### src/rtl/alu_arbiter.sv
// rtl/alu_arbiter.sv - two-requester round-robin front end for a shared combinational ALU
// Rejected opcodes (4'b11xx) answer with err=1 and leave the ALU-side registers untouched.
module alu_arbiter #(
  parameter int WORD_LENGTH = 32
) (
  input  logic                   clk,
  input  logic                   reset,
  input  logic                   req0,
  input  logic                   req1,
  input  logic [3:0]             op0,
  input  logic [3:0]             op1,
  input  logic [WORD_LENGTH-1:0] a0,
  input  logic [WORD_LENGTH-1:0] a1,
  input  logic [WORD_LENGTH-1:0] b0,
  input  logic [WORD_LENGTH-1:0] b1,
  input  logic [4:0]             shmt0,
  input  logic [4:0]             shmt1,
  output logic                   grant0,
  output logic                   grant1,
  output logic                   done0,
  output logic                   done1,
  output logic [WORD_LENGTH-1:0] result,
  output logic                   carry,
  output logic                   zero,
  output logic                   negative,
  output logic                   err,
  output logic [WORD_LENGTH-1:0] alu_dataA,
  output logic [WORD_LENGTH-1:0] alu_dataB,
  output logic [3:0]             alu_control,
  output logic [4:0]             alu_shmt,
  input  logic [WORD_LENGTH-1:0] alu_dataC,
  input  logic                   alu_carry,
  input  logic                   alu_zero,
  input  logic                   alu_negative
);

  typedef enum logic [1:0] {IDLE = 2'd0, EXEC = 2'd1, RESP = 2'd2} state_t;

  state_t                 state_q, state_d;
  logic                   last_q, last_d;
  logic                   win_q, win_d;
  logic                   grant0_q, grant0_d;
  logic                   grant1_q, grant1_d;
  logic [3:0]             op_q, op_d;
  logic [WORD_LENGTH-1:0] a_q, a_d;
  logic [WORD_LENGTH-1:0] b_q, b_d;
  logic [4:0]             shmt_q, shmt_d;
  logic [WORD_LENGTH-1:0] result_q, result_d;
  logic                   carry_q, carry_d;
  logic                   zero_q, zero_d;
  logic                   negative_q, negative_d;
  logic                   err_q, err_d;

  logic                   sel;
  logic [3:0]             sel_op;
  logic [WORD_LENGTH-1:0] sel_a;
  logic [WORD_LENGTH-1:0] sel_b;
  logic [4:0]             sel_shmt;

  // On a tie the requester that was not served last wins.
  always_comb begin
    sel      = (req0 && req1) ? ~last_q : req1;
    sel_op   = sel ? op1   : op0;
    sel_a    = sel ? a1    : a0;
    sel_b    = sel ? b1    : b0;
    sel_shmt = sel ? shmt1 : shmt0;
  end

  always_comb begin
    state_d    = state_q;
    last_d     = last_q;
    win_d      = win_q;
    grant0_d   = 1'b0;
    grant1_d   = 1'b0;
    op_d       = op_q;
    a_d        = a_q;
    b_d        = b_q;
    shmt_d     = shmt_q;
    result_d   = result_q;
    carry_d    = carry_q;
    zero_d     = zero_q;
    negative_d = negative_q;
    err_d      = err_q;

    case (state_q)
      IDLE: begin
        if (req0 || req1) begin
          win_d    = sel;
          grant0_d = ~sel;
          grant1_d = sel;
          if (sel_op[3:2] == 2'b11) begin
            result_d   = '0;
            carry_d    = 1'b0;
            zero_d     = 1'b0;
            negative_d = 1'b0;
            err_d      = 1'b1;
            state_d    = RESP;
          end else begin
            op_d    = sel_op;
            a_d     = sel_a;
            b_d     = sel_b;
            shmt_d  = sel_shmt;
            state_d = EXEC;
          end
        end
      end
      EXEC: begin
        result_d   = alu_dataC;
        carry_d    = alu_carry;
        zero_d     = alu_zero;
        negative_d = alu_negative;
        err_d      = 1'b0;
        state_d    = RESP;
      end
      RESP: begin
        last_d  = win_q;
        state_d = IDLE;
      end
      default: state_d = IDLE;
    endcase
  end

  always_ff @(posedge clk or posedge reset) begin
    if (reset) begin
      state_q    <= IDLE;
      last_q     <= 1'b1;
      win_q      <= 1'b0;
      grant0_q   <= 1'b0;
      grant1_q   <= 1'b0;
      op_q       <= '0;
      a_q        <= '0;
      b_q        <= '0;
      shmt_q     <= '0;
      result_q   <= '0;
      carry_q    <= 1'b0;
      zero_q     <= 1'b0;
      negative_q <= 1'b0;
      err_q      <= 1'b0;
    end else begin
      state_q    <= state_d;
      last_q     <= last_d;
      win_q      <= win_d;
      grant0_q   <= grant0_d;
      grant1_q   <= grant1_d;
      op_q       <= op_d;
      a_q        <= a_d;
      b_q        <= b_d;
      shmt_q     <= shmt_d;
      result_q   <= result_d;
      carry_q    <= carry_d;
      zero_q     <= zero_d;
      negative_q <= negative_d;
      err_q      <= err_d;
    end
  end

  assign grant0      = grant0_q;
  assign grant1      = grant1_q;
  assign done0       = (state_q == RESP) && !win_q;
  assign done1       = (state_q == RESP) && win_q;
  assign result      = result_q;
  assign carry       = carry_q;
  assign zero        = zero_q;
  assign negative    = negative_q;
  assign err         = err_q;
  assign alu_dataA   = a_q;
  assign alu_dataB   = b_q;
  assign alu_control = op_q;
  assign alu_shmt    = shmt_q;

endmodule

### config.mk
export PLATFORM = ihp-sg13g2
export DESIGN_NAME = alu_arbiter
export DESIGN_NICKNAME = d
export VERILOG_FILES = /design/src/rtl/alu_arbiter.sv
export SDC_FILE = /design/constraint.sdc
export NUM_CORES = 1
export LEC_CHECK = 0
export BUFFER_PORTS_ARGS = -buffer_cell sg13g2_buf_2
export CAP_MARGIN = 20
export CORE_MARGIN = 17
export CORE_UTILIZATION = 48
export DETAILED_ROUTE_END_ITERATION = 6
export PLACE_DENSITY_LB_ADDON = 0.3
export SLEW_MARGIN = 0
export SYNTH_ARGS = -nofsm -noshare
export SYNTH_HDL_FRONTEND = slang
export SYNTH_SLANG_ARGS = --single-unit
### constraint.sdc
create_clock -name clk -period 3.1 [get_ports clk]
set_input_delay 0.62 -clock clk [delete_from_list [all_inputs] [get_ports clk]]
set_output_delay 0.62 -clock clk [all_outputs]
set_load 0.01 [all_outputs]
### ihp-sg13g2_excerpts/config.mk
# Some lines of ihp-sg13g2/config.mk
# The design's config.mk overrides what is set with ?=.
export DONT_USE_CELLS += \
sg13g2_lgcp_1 \
sg13g2_sighold \
sg13g2_slgcp_1 \
sg13g2_dfrbp_2
export IO_PLACER_V ?= Metal2
export IO_PLACER_H ?= Metal3
export MIN_ROUTING_LAYER    ?= Metal2
export MAX_ROUTING_LAYER    ?= Metal5
### ihp-sg13g2_excerpts/tech.lef
# Some lines of ihp-sg13g2/lef/sg13g2_tech.lef
LAYER Metal2
  TYPE ROUTING ;
  DIRECTION VERTICAL ;
  PITCH 0.48 ;
  WIDTH 0.20 ;
END Metal2
LAYER Metal3
  TYPE ROUTING ;
  DIRECTION HORIZONTAL ;
  PITCH 0.42 ;
  WIDTH 0.20 ;
END Metal3
LAYER Metal4
  TYPE ROUTING ;
  DIRECTION VERTICAL ;
  PITCH 0.48 ;
  WIDTH 0.20 ;
END Metal4
LAYER Metal5
  TYPE ROUTING ;
  DIRECTION HORIZONTAL ;
  PITCH 0.42 ;
  WIDTH 0.20 ;
END Metal5
# Some lines of ihp-sg13g2/lef/sg13g2_stdcell.lef
SITE CoreSite
  CLASS CORE ;
  SIZE 0.48 BY 3.78 ;
END CoreSite
### ihp-sg13g2_excerpts/setRC.tcl
# Some lines of ihp-sg13g2/setRC.tcl
# Resistance in kohm and capacitance in pF, per um of wire. Final timing uses extracted values instead.
set_layer_rc -layer Metal2 -resistance 2.53519E-03 -capacitance 1.69121E-04
set_layer_rc -layer Metal3 -resistance 1.54329E-03 -capacitance 1.82832E-04
set_layer_rc -layer Metal4 -resistance 6.31424E-04 -capacitance 1.66454E-04
set_layer_rc -layer Metal5 -resistance 6.84051E-04 -capacitance 8.57431E-05
set_wire_rc -signal -resistance 2.07259E-03 -capacitance 1.73072E-04
set_wire_rc -clock -resistance 2.48603E-03 -capacitance 1.44812E-04
### ihp-sg13g2_excerpts/cells.lib
/* Excerpt of the cell library that the flow read, with its values unchanged. It holds, for a
   selection of cell families, the type with the most total area after synthesis of run 1. Some
   cells of the worst setup path after synthesis of run 1 are included. Delay tables are given for
   some arcs of that path. The other tables are samples, cut to their first index points. Everything
   else is left out. */
/* ihp-sg13g2/lib/sg13g2_stdcell_typ_1p20V_25C.lib */
library (sg13g2_stdcell_typ_1p20V_25C) {
  delay_model : table_lookup;
  capacitive_load_unit (1,pf);
  leakage_power_unit : "1pW";
  time_unit : "1ns";
  voltage_unit : "1V";
  input_threshold_pct_fall : 50;
  input_threshold_pct_rise : 50;
  nom_temperature : 25;
  nom_voltage : 1.2;
  output_threshold_pct_fall : 50;
  output_threshold_pct_rise : 50;
  slew_lower_threshold_pct_fall : 20;
  slew_lower_threshold_pct_rise : 20;
  slew_upper_threshold_pct_fall : 80;
  slew_upper_threshold_pct_rise : 80;
  operating_conditions (sg13g2_stdcell_typ_1p20V_25C) {
    process : 1;
    temperature : 25;
    voltage : 1.2;
  }
  lu_table_template (TIMING_DELAY_7x7ds1) {
    variable_1 : input_net_transition;
    variable_2 : total_output_net_capacitance;
  }
  power_lut_template (passive_POWER_7x1ds1) {
    variable_1 : input_transition_time;
  }
  cell (sg13g2_a21o_1) {
    area : 12.7008;
    cell_leakage_power : 158.296;
    pin (X) {
      direction : "output";
      function : "((A1*A2)+B1)";
    }
    pin (A1) {
      direction : "input";
      capacitance : 0.00271758;
    }
    pin (A2) {
      direction : "input";
      capacitance : 0.00280734;
    }
    pin (B1) {
      direction : "input";
      capacitance : 0.00263163;
    }
  }
  cell (sg13g2_and4_2) {
    area : 16.3296;
    pin (X) {
      direction : "output";
      function : "(A*B*C*D)";
      timing () {
        related_pin : "D";
        timing_sense : positive_unate;
        timing_type : combinational;
        cell_fall (TIMING_DELAY_7x7ds1) {
          index_1 ("0.0186, 0.0966, 0.174, 0.3294, 0.6408, 1.263, 2.5074");
          index_2 ("0.001, 0.0468, 0.078, 0.1296, 0.216, 0.36, 0.6");
          values ( \
            "0.0879624, 0.156384, 0.192553, 0.250681, 0.346973, 0.506726, 0.772198", \
            "0.129998, 0.198874, 0.234977, 0.293205, 0.389498, 0.549278, 0.814495", \
            "0.161638, 0.232133, 0.268398, 0.326491, 0.422863, 0.582443, 0.848092", \
            "0.209892, 0.284121, 0.320613, 0.37894, 0.474964, 0.63451, 0.89988", \
            "0.279374, 0.362001, 0.399229, 0.4575, 0.553168, 0.712568, 0.977658", \
            "0.368204, 0.465919, 0.504976, 0.563852, 0.659898, 0.818767, 1.08253", \
            "0.47814, 0.596802, 0.640691, 0.702314, 0.798586, 0.95862, 1.22016" \
          );
        }
      }
    }
    pin (A) {
      direction : "input";
      capacitance : 0.00237367;
    }
    pin (B) {
      direction : "input";
      capacitance : 0.00249258;
    }
    pin (C) {
      direction : "input";
      capacitance : 0.00249039;
    }
    pin (D) {
      direction : "input";
      capacitance : 0.0024971;
    }
  }
  cell (sg13g2_buf_16) {
    area : 45.36;
    cell_leakage_power : 1385.39;
    pin (X) {
      direction : "output";
      function : "A";
      timing () {
        related_pin : "A";
        timing_sense : positive_unate;
        timing_type : combinational;
        cell_rise (TIMING_DELAY_7x7ds1) {
          index_1 ("0.0186, 0.0966, 0.174, 0.3294, 0.6408, 1.263, 2.5074");
          index_2 ("0.001, 0.3744, 0.624, 1.0368, 1.728, 2.88, 4.8");
          values ( \
            "0.0559696, 0.129942, 0.174003, 0.246122, 0.366899, 0.567565, 0.901839", \
            "0.09361, 0.168776, 0.212744, 0.284899, 0.405533, 0.606663, 0.940961", \
            "0.118026, 0.195208, 0.238981, 0.311206, 0.431669, 0.632459, 0.966917", \
            "0.153532, 0.234971, 0.278392, 0.350112, 0.470125, 0.670778, 1.00496", \
            "0.20233, 0.294003, 0.336776, 0.408536, 0.527923, 0.72739, 1.06152", \
            "0.267844, 0.375442, 0.419163, 0.490642, 0.60992, 0.808407, 1.14129", \
            "0.357741, 0.487835, 0.534002, 0.609052, 0.728364, 0.926306, 1.25873" \
          );
        }
      }
    }
    pin (A) {
      direction : "input";
      capacitance : 0.0170499;
    }
  }
  cell (sg13g2_dfrbpq_1) {
    area : 48.9888;
    cell_leakage_power : 510.516;
    pin (Q) {
      direction : "output";
      function : "IQ";
    }
    pin (CLK) {
      direction : "input";
      capacitance : 0.00276968;
      internal_power () {
        rise_power (passive_POWER_7x1ds1) {
          index_1 ("0.0186, 0.0966");
          values ( \
            "0.0110468, 0.0106605" \
          );
        }
      }
    }
    pin (D) {
      direction : "input";
      capacitance : 0.00141962;
    }
    pin (RESET_B) {
      direction : "input";
      capacitance : 0.00508666;
    }
    ff (IQ,IQN) {
      clear : "RESET_B'";
      clocked_on : "CLK";
      next_state : "D";
    }
  }
  cell (sg13g2_mux2_1) {
    area : 18.144;
    cell_leakage_power : 246.339;
    pin (X) {
      direction : "output";
      function : "(!S*A0)+(S*A1)";
    }
    pin (A0) {
      direction : "input";
      capacitance : 0.00278055;
    }
    pin (A1) {
      direction : "input";
      capacitance : 0.00288461;
    }
    pin (S) {
      direction : "input";
      capacitance : 0.00505031;
    }
  }
  cell (sg13g2_nand2b_2) {
    area : 14.5152;
    pin (Y) {
      direction : "output";
      function : "!(!A_N*B)";
      timing () {
        related_pin : "B";
        timing_sense : negative_unate;
        timing_type : combinational;
        cell_fall (TIMING_DELAY_7x7ds1) {
          index_1 ("0.0186, 0.0966, 0.174, 0.3294, 0.6408, 1.263, 2.5074");
          index_2 ("0.001, 0.0468, 0.078, 0.1296, 0.216, 0.36, 0.6");
          values ( \
            "0.0274965, 0.129096, 0.195818, 0.305778, 0.489816, 0.795967, 1.30659", \
            "0.0485484, 0.170376, 0.237851, 0.348011, 0.532262, 0.838785, 1.34963", \
            "0.0602434, 0.206255, 0.277839, 0.389677, 0.573805, 0.880281, 1.39175", \
            "0.0761152, 0.262702, 0.346226, 0.467526, 0.655995, 0.963397, 1.47363", \
            "0.099079, 0.347005, 0.453088, 0.598841, 0.810331, 1.13004, 1.64208", \
            "0.131598, 0.468002, 0.607383, 0.796731, 1.05601, 1.42521, 1.97253", \
            "0.178514, 0.631787, 0.824381, 1.07649, 1.41881, 1.88333, 2.53376" \
          );
        }
      }
    }
    pin (A_N) {
      direction : "input";
      capacitance : 0.00219968;
    }
    pin (B) {
      direction : "input";
      capacitance : 0.00561566;
    }
  }
  cell (sg13g2_nor2_1) {
    area : 7.2576;
    cell_leakage_power : 82.9235;
    pin (Y) {
      direction : "output";
      function : "!(A+B)";
    }
    pin (A) {
      direction : "input";
      capacitance : 0.00304068;
    }
    pin (B) {
      direction : "input";
      capacitance : 0.00291906;
    }
  }
}
==> Cells and area after synthesis of run 1, for the excerpt's cell types <==
{ "synth_cells_by_type": {"columns": ["cell", "n", "total_area_um2"], "rows": [
  ["dfrbpq_1", 115, 5633.7],
  ["mux2_1", 142, 2576.4],
  ["nor2_1", 75, 544.3],
  ["buf_16", 7, 317.5],
  ["a21o_1", 4, 50.8],
  ["and4_2", 1, 16.3],
  ["nand2b_2", 1, 14.5],
  ["types not in the excerpt (15)", 89, 894.5],
  ["total", 434, 10048.1]
]} }

==> Cell delays on the worst setup path before layout of run 1 <==
No wires, ideal clock.
{ "synth_launch": {"kind": "input-to-reg", "input_arrival_ns": 0.6200} }
{ "synth_path_arcs": {"columns": ["cell", "arc", "edge_in_out", "in_slew_ns", "output_load_pF", "arc_delay_ns"], "rows": [
  ["nand2b_2", "B -> Y", "rise -> fall", 0.0000, 0.0084, 0.0382],
  ["buf_8", "A -> X", "fall -> fall", 0.0412, 0.0197, 0.0804],
  ["and4_2", "D -> X", "fall -> fall", 0.0237, 0.0091, 0.1028],
  ["nor3_2", "A -> Y", "fall -> rise", 0.0329, 0.0087, 0.1090],
  ["buf_8", "A -> X", "rise -> rise", 0.0991, 0.1315, 0.1464],
  ["buf_16", "A -> X", "rise -> rise", 0.0792, 0.0510, 0.0952],
  ["mux2_1", "S -> X", "rise -> fall", 0.0292, 0.0014, 0.1444]
]} }
{ "synth_path_end": {"arrival_ns": 1.3364, "t_required_ns": 2.9782, "slack_ns": 1.6418} }

==> flow_summary.yaml, run 1 <==
routing:
  via_count: 4503
  wl_metal4_um: 380
  metal2_length_um: 13210
  drt_iter0_drc: 231
  viasPerCell: 5.505
  dr.pass1.iters: 4
  routed_wl_um: 25180
  drc: 0
  antenna_left: 0
  wl_per_cell_um: 30.78
  dr_wl_metal3_um: 11580
global_routing:
  grt-ovfl-total: 0
  antenna_found_initial: 0
  grt_usage_pct: 10.25
  grt_pass1_vias: 5037
  grt_max_degree: 17
  grt_first_pass_wirelength_um: 36460
setup_path:
  reg2reg_slack_ns: 1.52
  critPathRequiredTime_ns: 3.34
  arrival_ns: 2.02
  start_kind: "input pin"
  crit_chain: "buf_2 > buf_1 > nor2_1 > nand2b_1 > nor3_2 > buf_1 > buf_1 > mux2_1"
  endpoint_kind: "flip-flop"
  r2r_start: "last_q"
  crit_slowest_cell: "nor3_2"
  reg2reg_depth: 6
  slowest_delay_ns: 0.27
  cpMostUsedCell: "buf_1"
  cp_max_fo: 8
  r2r_end: "alu_dataB[16]"
  path_class: "input pin to flip-flop"
synth:
  netlist_area_mm2: 0.01005
  synth_seq_cells: 115
  ys_seq_area_share_pct: 56.07
  synth_nets: 619
  synthCells: 434
  synthDistinctLibCells: 22
  yosys_warnings: 1
  avgSynthCellArea_um2: 23.15
placement:
  gp_congestion: 0.5986
  port_buffers: 297
  dpl.hpwl_um: 20370
hold_path:
  hp-start: "alu_control[3]"
  min_path_cells: 2
  min_delay_worst_endpoint: "alu_control[3]"
  min_path_type: "flip-flop to flip-flop"
timing:
  hold_viol_final: 0
  hold_slack_ns: 0.2869
  max_slew_margin_pct: 84.40
  fin_crit_ns: 1.784
  tightest_slew_ns: 0.3912
  clock.fmax_ghz: 0.5606
  post-route-period-util_pct: 57.55
  drv_fanout: 1
  setup_viol: 0
  rsz0062_at_grt: "false"
  fin_tns_setup_ns: 0
  clock_skew_ns: 0.004145
  finalMaxSlewViolations: 0
clocking:
  cts-root-buf: "buf_8"
  cts_setup_buffers: 0
  clock-sinks: 115
  holdBufCountCts: 0
  cts_buffers: 49
  clk_pin_slew_ns: 0.02
  ctsResizeCount: 0
  cts_tree: "built"
  insertion_delay_ns: 0.36
  h-tree-depth: 5
  cts_max_path_buffers: 3
cells_and_area:
  final_core_util_pct: 70.07
  final_common_cell: "buf_2"
  layout_common_cells: "buf_2 (302), mux2_1 (142), dfrbpq_1 (115), nor2_1 (75), buf_1 (49)"
  n_fill_cell: 871
  fin_nets: 992
  n_antenna_cell: 0
  drive_gt1_share_pct: 43.40
  syn_to_final_growth_pct: 40.45
floorplanning:
  core_mm2: 0.02014
  die_w_um: 178.7
  die_area_mm2: 0.03193
  initial_core_util_pct: 49.89
  die_h_um: 178.7
  fp-row-count: 37
  num_io_pins: 298
  tap_cells: 0
pwr:
  powerDensity_mw_per_mm2: 526.0
  ir_drop_v: 0.006335
  p_leak_uw: 0.5114
flow_run:
  max_cap_viol_count: 0
status:
  outcome: "complete, but fails checks"
  violations: "max-fanout violations"
## per-stage QoR
| stage | power (uW) | std cells | area (um^2) | worst slack (ns) |
|---|---|---|---|---|
| after floorplan | 4544 | 434 | 10050 | 0.3001 |
| after global placement | 5231 | 756 | 12540 | 1.029 |
| after detailed placement | 5309 | 756 | 12540 | 0.9438 |
| after CTS | 7468 | 818 | 14110 | 1.322 |
| after global routing | 7742 | 818 | 14110 | 1.186 |
| final | 7423 | 818 | 14110 | 1.316 |
## worst max-delay path by stage
stage | startpoint | end | slack (ns) | cells after the start
final | req1 | alu_dataB[16] | 1.32 | 8
after global routing | req1 | alu_dataB[20] | 1.19 | 8
after CTS | req1 | alu_dataB[10] | 1.32 | 8
after detailed placement | req1 | alu_dataB[22] | 0.94 | 8
after global placement | req1 | alu_dataB[22] | 1.03 | 8
after floorplan | reset | alu_control[0] | 0.30 | 1
## registers in the layout, summed over array words and instances, names as in the netlist
name         cells
carry            1
last_q           1
win_q            1
negative         1
alu_control      4
alu_shmt         5
zero             1
err              1
grant1           1
state_q          2
alu_dataB       32
grant0           1
result          32
alu_dataA       32
## synth_stat cells
master    number  area [um^2]
a21o_1         4        50.80
a21oi_1        4        36.29
and2_1         1        9.072
and3_1         2        25.40
and4_2         1        16.33
buf_1          8        58.06
buf_16         7        317.5
buf_4         12        174.2
buf_8          3        70.76
dfrbpq_1     115         5634
inv_1          5        27.22
mux2_1       142         2576
nand2_1        3        21.77
nand2b_1       3        27.22
nand2b_2       1        14.52
nand3_1        4        36.29
nand4_1        1        10.89
nor2_1        75        544.3
nor2b_1        4        36.29
nor3_1        35        317.5
nor3_2         1        16.33
o21ai_1        3        27.22
## final cells by class
cell class	instances	area [um^2]	share of cell area, %
Timing Repair Buffer	352	3110	22.04
Sequential cell	115	5634	39.92
Inverter	5	27.22	0.1929
Clock buffer	49	1504	10.66
Clock inverter	13	70.76	0.5014
Multi-Input combinational cell	284	3767	26.69
## worst max-delay path: cells and delay by family
| kind | cells | cell delay, ns |
|---|---|---|
| mux | 1 | 0.21 |
| buf+inv | 4 | 0.70 |
| simple gates | 3 | 0.50 |
## power by group
group	total, uW	switching, uW	internal [uW]
registers	3310	262	3050
clock network	2140	599	1540
logic	1970	905	1070
total	7420	1770	5660
## cell families after synthesis
kind of cell / Yosys count / share of synthesized area (%)
mux: 142 / 25.64
simple gates: 131 / 10.71
flops: 115 / 56.07
buf+inv: 35 / 6.446
compound gates: 11 / 1.138
## metal layers
metal	up-vias	share of wire, %	track usage [%]
Metal5	-	0.028	0
Metal4	2	1.5	0.3096
Metal3	55	46	16.73
Metal2	2090	52	24.83
Metal1	2356	-	-
No activity file was read; power rests on OpenSTA's default activity.
==> run 2, diff against run 1 <==
==> constraint.sdc (replaced) <==
create_clock -name clk -period 1.7 [get_ports clk]
set_input_delay 0.34 -clock clk [delete_from_list [all_inputs] [get_ports clk]]
set_output_delay 0.34 -clock clk [all_outputs]
set_load 0.01 [all_outputs]
==> run 2 against run 1 <==
The run still ends with max-fanout violations unresolved; sequential power is 82% higher; first-iteration DRC count is 5.6% higher; clock skew hardly changed; clock power is 82% higher; combinational power is 87% higher; register-to-register slack worse by 1.2 ns; hold slack worse by 0.12 ns; clock-buffer cell count stayed put; final area is 1.4% higher; global-route usage is 0.15 points higher; largest cell class unchanged; highest routed layer unchanged.
==> flow_summary.yaml, run 2 (synthesis results as in run 1) <==
timing:
  setup_viol: 0
  drv_fanout: 1
  fin_crit_ns: 1.406
  fin_tns_setup_ns: 0
  clock.fmax_ghz: 0.7113
  rsz0062_at_grt: "false"
  clock_skew_ns: 0.004026
  finalMaxSlewViolations: 0
  tightest_slew_ns: 0.2784
  hold_viol_final: 0
  layout_setup_ws_ns: 0.2941
  max_slew_margin_pct: 88.90
  post-route-period-util_pct: 82.70
global_routing:
  antenna_found_initial: 0
  metal3_usage_pct: 16.92
  grt-ovfl-total: 0
  top_usage_layer: "Metal2"
  grt_max_degree: 17
  grt_pass1_vias: 5090
  grt_first_pass_wirelength_um: 37010
  grtUsagemetal4_pct: 0
  metal2_usage_pct: 25.58
  grt_usage_pct: 10.40
routing:
  viasPerCell: 5.483
  routed_wl_um: 25570
  antenna_left: 0
  wl_per_cell_um: 30.80
  dr.pass1.iters: 4
  drt_iter0_drc: 244
  drc: 0
  via_count: 4551
floorplanning:
  initial_core_util_pct: 49.89
  tap_cells: 0
  die_area_mm2: 0.03193
  num_io_pins: 298
  die_w_um: 178.7
  fp-row-count: 37
  die_h_um: 178.7
  core_mm2: 0.02014
setup_path:
  start_kind: "flip-flop"
  cp_max_fo: 8
  arrival_ns: 1.64
  endpoint_kind: "flip-flop"
  reg2reg_depth: 6
  critPathRequiredTime_ns: 1.93
  path_class: "flip-flop to flip-flop"
status:
  violations: "max-fanout violations"
  outcome: "complete, but fails checks"
clocking:
  cts_max_path_buffers: 3
  cts_tree: "built"
  clk_pin_slew_ns: 0.02
  clock-sinks: 115
  h-tree-depth: 5
  cts_buffers: 49
  cts-root-buf: "buf_8"
  ctsResizeCount: 0
  insertion_delay_ns: 0.36
  cts_setup_buffers: 0
  holdBufCountCts: 0
placement:
  port_buffers: 297
  gp_congestion: 0.6126
  place_ws_ns: 0.1383
  dp_cells: 768
  dpl.hpwl_um: 20510
cells_and_area:
  layout_common_cells: "buf_2 (308), mux2_1 (142), dfrbpq_1 (115), nor2_1 (75), buf_1 (46)"
  final_common_cell: "buf_2"
  final_core_util_pct: 71.03
  final_cells: 830
  n_antenna_cell: 0
  drive_gt1_share_pct: 44.70
  syn_to_final_growth_pct: 42.36
  fin_nets: 1004
pwr:
  ir_drop_v: 0.02901
  p_leak_uw: 0.5039
  powerDensity_mw_per_mm2: 952.1
  total_power_uw: 13620
hold_path:
  min_path_cells: 3
  min_path_type: "input pin to flip-flop"
flow_run:
  max_cap_viol_count: 0
## run 2: per-stage QoR
step | hold slack, ns | instance area, um^2
floorplan | 0.2901 | 10050
global placement | 0.2863 | 12730
detailed placement | 0.2919 | 12730
CTS | 0.1477 | 14300
global route | 0.1571 | 14300
finish | 0.1687 | 14300
## run 2: layout make-up
cell class | instances | area [um^2]
inverter | 5 | 29.03
fill | 873 | 5835
clock buffer | 49 | 1504
clock inverter | 13 | 70.76
multi-input combinational | 284 | 3767
timing repair buffer | 364 | 3300
sequential | 115 | 5634
## run 2: power breakdown
group | switching, uW | internal (uW)
Sequential | 477 | 5560
Clock | 1090 | 2800
Combinational | 1680 | 2010
Total | 3240 | 10400
## run 2: worst max-delay path: stages, from the launching register on
cell and delay [ns]:
dfrbpq_1 0.19, nand2b_2 0.16, and4_2 0.15, nor3_2 0.18, buf_2 0.19, buf_1 0.20
mux2_1 0.21
## run 2: layer usage
metal | share of wire, % | up-vias | wire (um)
Metal3 | 45 | 61 | 11610
Metal4 | 1.4 | 4 | 364
Metal1 | - | 2388 | -
Metal5 | 0.12 | - | 31
Metal2 | 53 | 2098 | 13560
## run 2: path summary, 6_finish.rpt
kind | from | end | slack (ns)
min reg2reg | alu_control[3] | alu_control[3] | 0.29
min in group asynchronous | reset | alu_dataA[25] | 0.35
max in group asynchronous | reset | result[30] | 0.93
max reg2reg | last_q | alu_dataA[20] | 0.29
min | alu_dataC[6] | result[6] | 0.17
max | last_q | alu_dataA[20] | 0.29
==> run 3, diff against run 2 <==
--- a/config.mk
+++ b/config.mk
@@ -5,6 +5,7 @@
 export SDC_FILE = /design/constraint.sdc
 export NUM_CORES = 1
 export LEC_CHECK = 0
+export ABC_AREA = 1
 export BUFFER_PORTS_ARGS = -buffer_cell sg13g2_buf_2
 export CAP_MARGIN = 20
 export CORE_MARGIN = 17
==> constraint.sdc (replaced) <==
create_clock -name clk -period 1.37 [get_ports clk]
set_input_delay 0.274 -clock clk [delete_from_list [all_inputs] [get_ports clk]]
set_output_delay 0.274 -clock clk [all_outputs]
set_load 0.01 [all_outputs]
==> run 3 against run 2 <==
The flow still finishes with violations (max-fanout violations); clock skew rose by 0.0024 ns; area after synthesis is 1.6% lower; register-to-register slack got worse by 0.14 ns; flip-flop and latch count unchanged; worst setup slack worse by 0.14 ns; clock power rose by 24%; critical path type unchanged.
==> flow_summary.yaml, run 3 <==
synth:
  synth_seq_cells: 115
  synth.top_cells.by_count: "nand2_1 (148), o21ai_1 (142), dfrbpq_1 (115), nand2b_1 (71), nand3_1 (38)"
  synthTopCellsByArea: "dfrbpq_1 (57%), o21ai_1 (13%), nand2_1 (11%)"
  yosys_warnings: 1
  ys_seq_area_share_pct: 56.98
  synth_flop_cell: "dfrbpq_1"
  synth_nets: 769
  synthCells: 584
  yosys.cell_count.top_type: "nand2_1"
  synth_top_area_share_pct: 56.98
  avgSynthCellArea_um2: 16.93
  netlist_area_mm2: 0.009887
  synth_largest_area_cell: "dfrbpq_1"
  synthDistinctLibCells: 18
setup_path:
  start_kind: "flip-flop"
  worst-path-buf-inv: 3
  crit_family: "simple AND/OR/NAND/NOR gates"
  cp_max_fo: 8
  critPathRequiredTime_ns: 1.58
  path_class: "flip-flop to flip-flop"
  slowest_delay_ns: 0.17
  crit_chain: "inv_2 > nand2_2 > nand2_2 > nand2_1 > nand2_1 > nand2_1 > nand2_2 > buf_2 > buf_1 > o21ai_1"
  endpoint_kind: "flip-flop"
  crit_slowest_cell: "dfrbpq_1"
  arrival_ns: 1.43
cells_and_area:
  final_area_mm2: 0.01425
  n_fill_cell: 959
  final_cells: 996
  n_antenna_cell: 0
  drive_gt1_share_pct: 37.15
  final_common_cell: "buf_2"
  syn_to_final_growth_pct: 44.10
  fin_nets: 1170
  layout_common_cells: "buf_2 (311), nand2_1 (148), o21ai_1 (142), dfrbpq_1 (115), buf_1 (79)"
timing:
  clock_skew_ns: 0.006449
  clock.fmax_ghz: 0.8232
  setup_viol: 0
  drv_fanout: 1
  finalMaxSlewViolations: 0
  tightest_slew_ns: 0.2446
  fin_tns_setup_ns: 0
  hold_viol_final: 0
  rsz0062_at_grt: "false"
  fin_crit_ns: 1.215
  post-route-period-util_pct: 88.67
  max_slew_margin_pct: 90.24
floorplanning:
  initial_core_util_pct: 49.42
  die_area_mm2: 0.03151
  fp-row-count: 37
  die_h_um: 177.5
  die_w_um: 177.5
  num_io_pins: 298
  tap_cells: 0
  core_mm2: 0.02001
clocking:
  insertion_delay_ns: 0.36
  clk_pin_slew_ns: 0.02
  cts_tree: "built"
  clock-sinks: 115
  cts_max_path_buffers: 3
  ctsResizeCount: 0
  h-tree-depth: 5
  cts_buffers: 49
  cts_setup_buffers: 0
  cts-root-buf: "buf_8"
  holdBufCountCts: 0
routing:
  wl_metal4_um: 789
  drt_iter0_drc: 262
  routed_wl_um: 25940
  viasPerCell: 5.449
  dr.pass1.iters: 5
  metal2_length_um: 14070
  via_count: 5427
  antenna_left: 0
  dr_wl_metal3_um: 11080
  wl_per_cell_um: 26.04
  drc: 0
flow_run:
  max_cap_viol_count: 0
global_routing:
  grt_max_degree: 17
  grt_usage_pct: 10.79
  antenna_found_initial: 0
  grt_first_pass_wirelength_um: 38740
  grt-ovfl-total: 0
  grtUsagemetal4_pct: 0.2722
  metal3_usage_pct: 16.60
  top_usage_layer: "Metal2"
  grt_pass1_vias: 5678
  metal2_usage_pct: 27.50
placement:
  port_buffers: 297
  dpl.hpwl_um: 21150
  dp_cells: 934
  place_area_mm2: 0.01267
  gp_congestion: 0.5897
pwr:
  powerDensity_mw_per_mm2: 1136
  p_leak_uw: 0.4794
  ir_drop_v: 0.01269
hold_path:
  min_path_type: "input pin to flip-flop"
status:
  outcome: "complete, but fails checks"
  violations: "max-fanout violations"
==> run 3: changes by cell type in the layout (fill, tap and decap cells not counted), moves of 7 or more <==
cell      change
nand2_1     +145
nor3_1       -35
nor2_1       -69
buf_4         -7
o21ai_1     +139
nand2b_1     +68
nand3_1      +34
mux2_1      -142
buf_1        +33
==> run 3: kinds of logic after synthesis <==
| group | Yosys count | share of synthesized area, % |
|---|---|---|
| buf+inv | 52 | 7.451 |
| flops | 115 | 56.98 |
| simple gates | 270 | 22.04 |
| compound gates | 147 | 13.53 |
==> run 3: report_power, final <==
part	switching, uW	internal [uW]
Clock	1340	3480
Combinational	2310	1760
Sequential	521	6780
Total	4170	12000
==> run 3: cell type report <==
type	instances	area, um^2	share of cell area (%)
sequential	115	5634	39.54
inverter	9	56.25	0.3948
multi-input combinational	417	3516	24.68
clock inverter	13	70.76	0.4967
clock buffer	49	1504	10.56
timing repair buffer	393	3466	24.32
==> run 3: layer usage <==
| layer | vias to the layer above | part of all wire [%] |
|---|---|---|
| Metal1 | 2839 | - |
| Metal2 | 2475 | 54 |
| Metal3 | 113 | 43 |
| Metal4 | 0 | 3.0 |
| Metal5 | - | 0 |
==> run 3: stage by stage <==
stage	power, uW	hold slack [ns]	setup WS [ns]	util [%]
after floorplan	9668	0.2743	0.2867	-
after global placement	11220	0.2768	0.08770	63.34
after detailed placement	11410	0.2825	0.02006	63.34
after CTS	16280	0.06395	0.1535	71.21
after global routing	16990	0.06156	0.05586	71.21
final	16190	0.08374	0.1552	71.21
==> run 3: path summary, 6_finish.rpt <==
path | depth (start not counted) | to | from | slack (ns)
hold / removal | 3 | result[10] | alu_dataC[10] | 0.08
setup reg to reg | 10 | alu_dataA[24] | last_q | 0.16
min in group asynchronous | 2 | alu_dataB[3] | reset | 0.16
hold reg to reg | 2 | alu_dataA[22] | alu_dataA[22] | 0.29
setup / recovery | 10 | alu_dataA[24] | last_q | 0.16
max in group asynchronous | 4 | result[26] | reset | 0.75
==> run 3: tightest hold or removal path, cell delays in order <==
cell     delay [ns]
buf_2          0.06
nand2_1        0.03
nand2_1        0.04
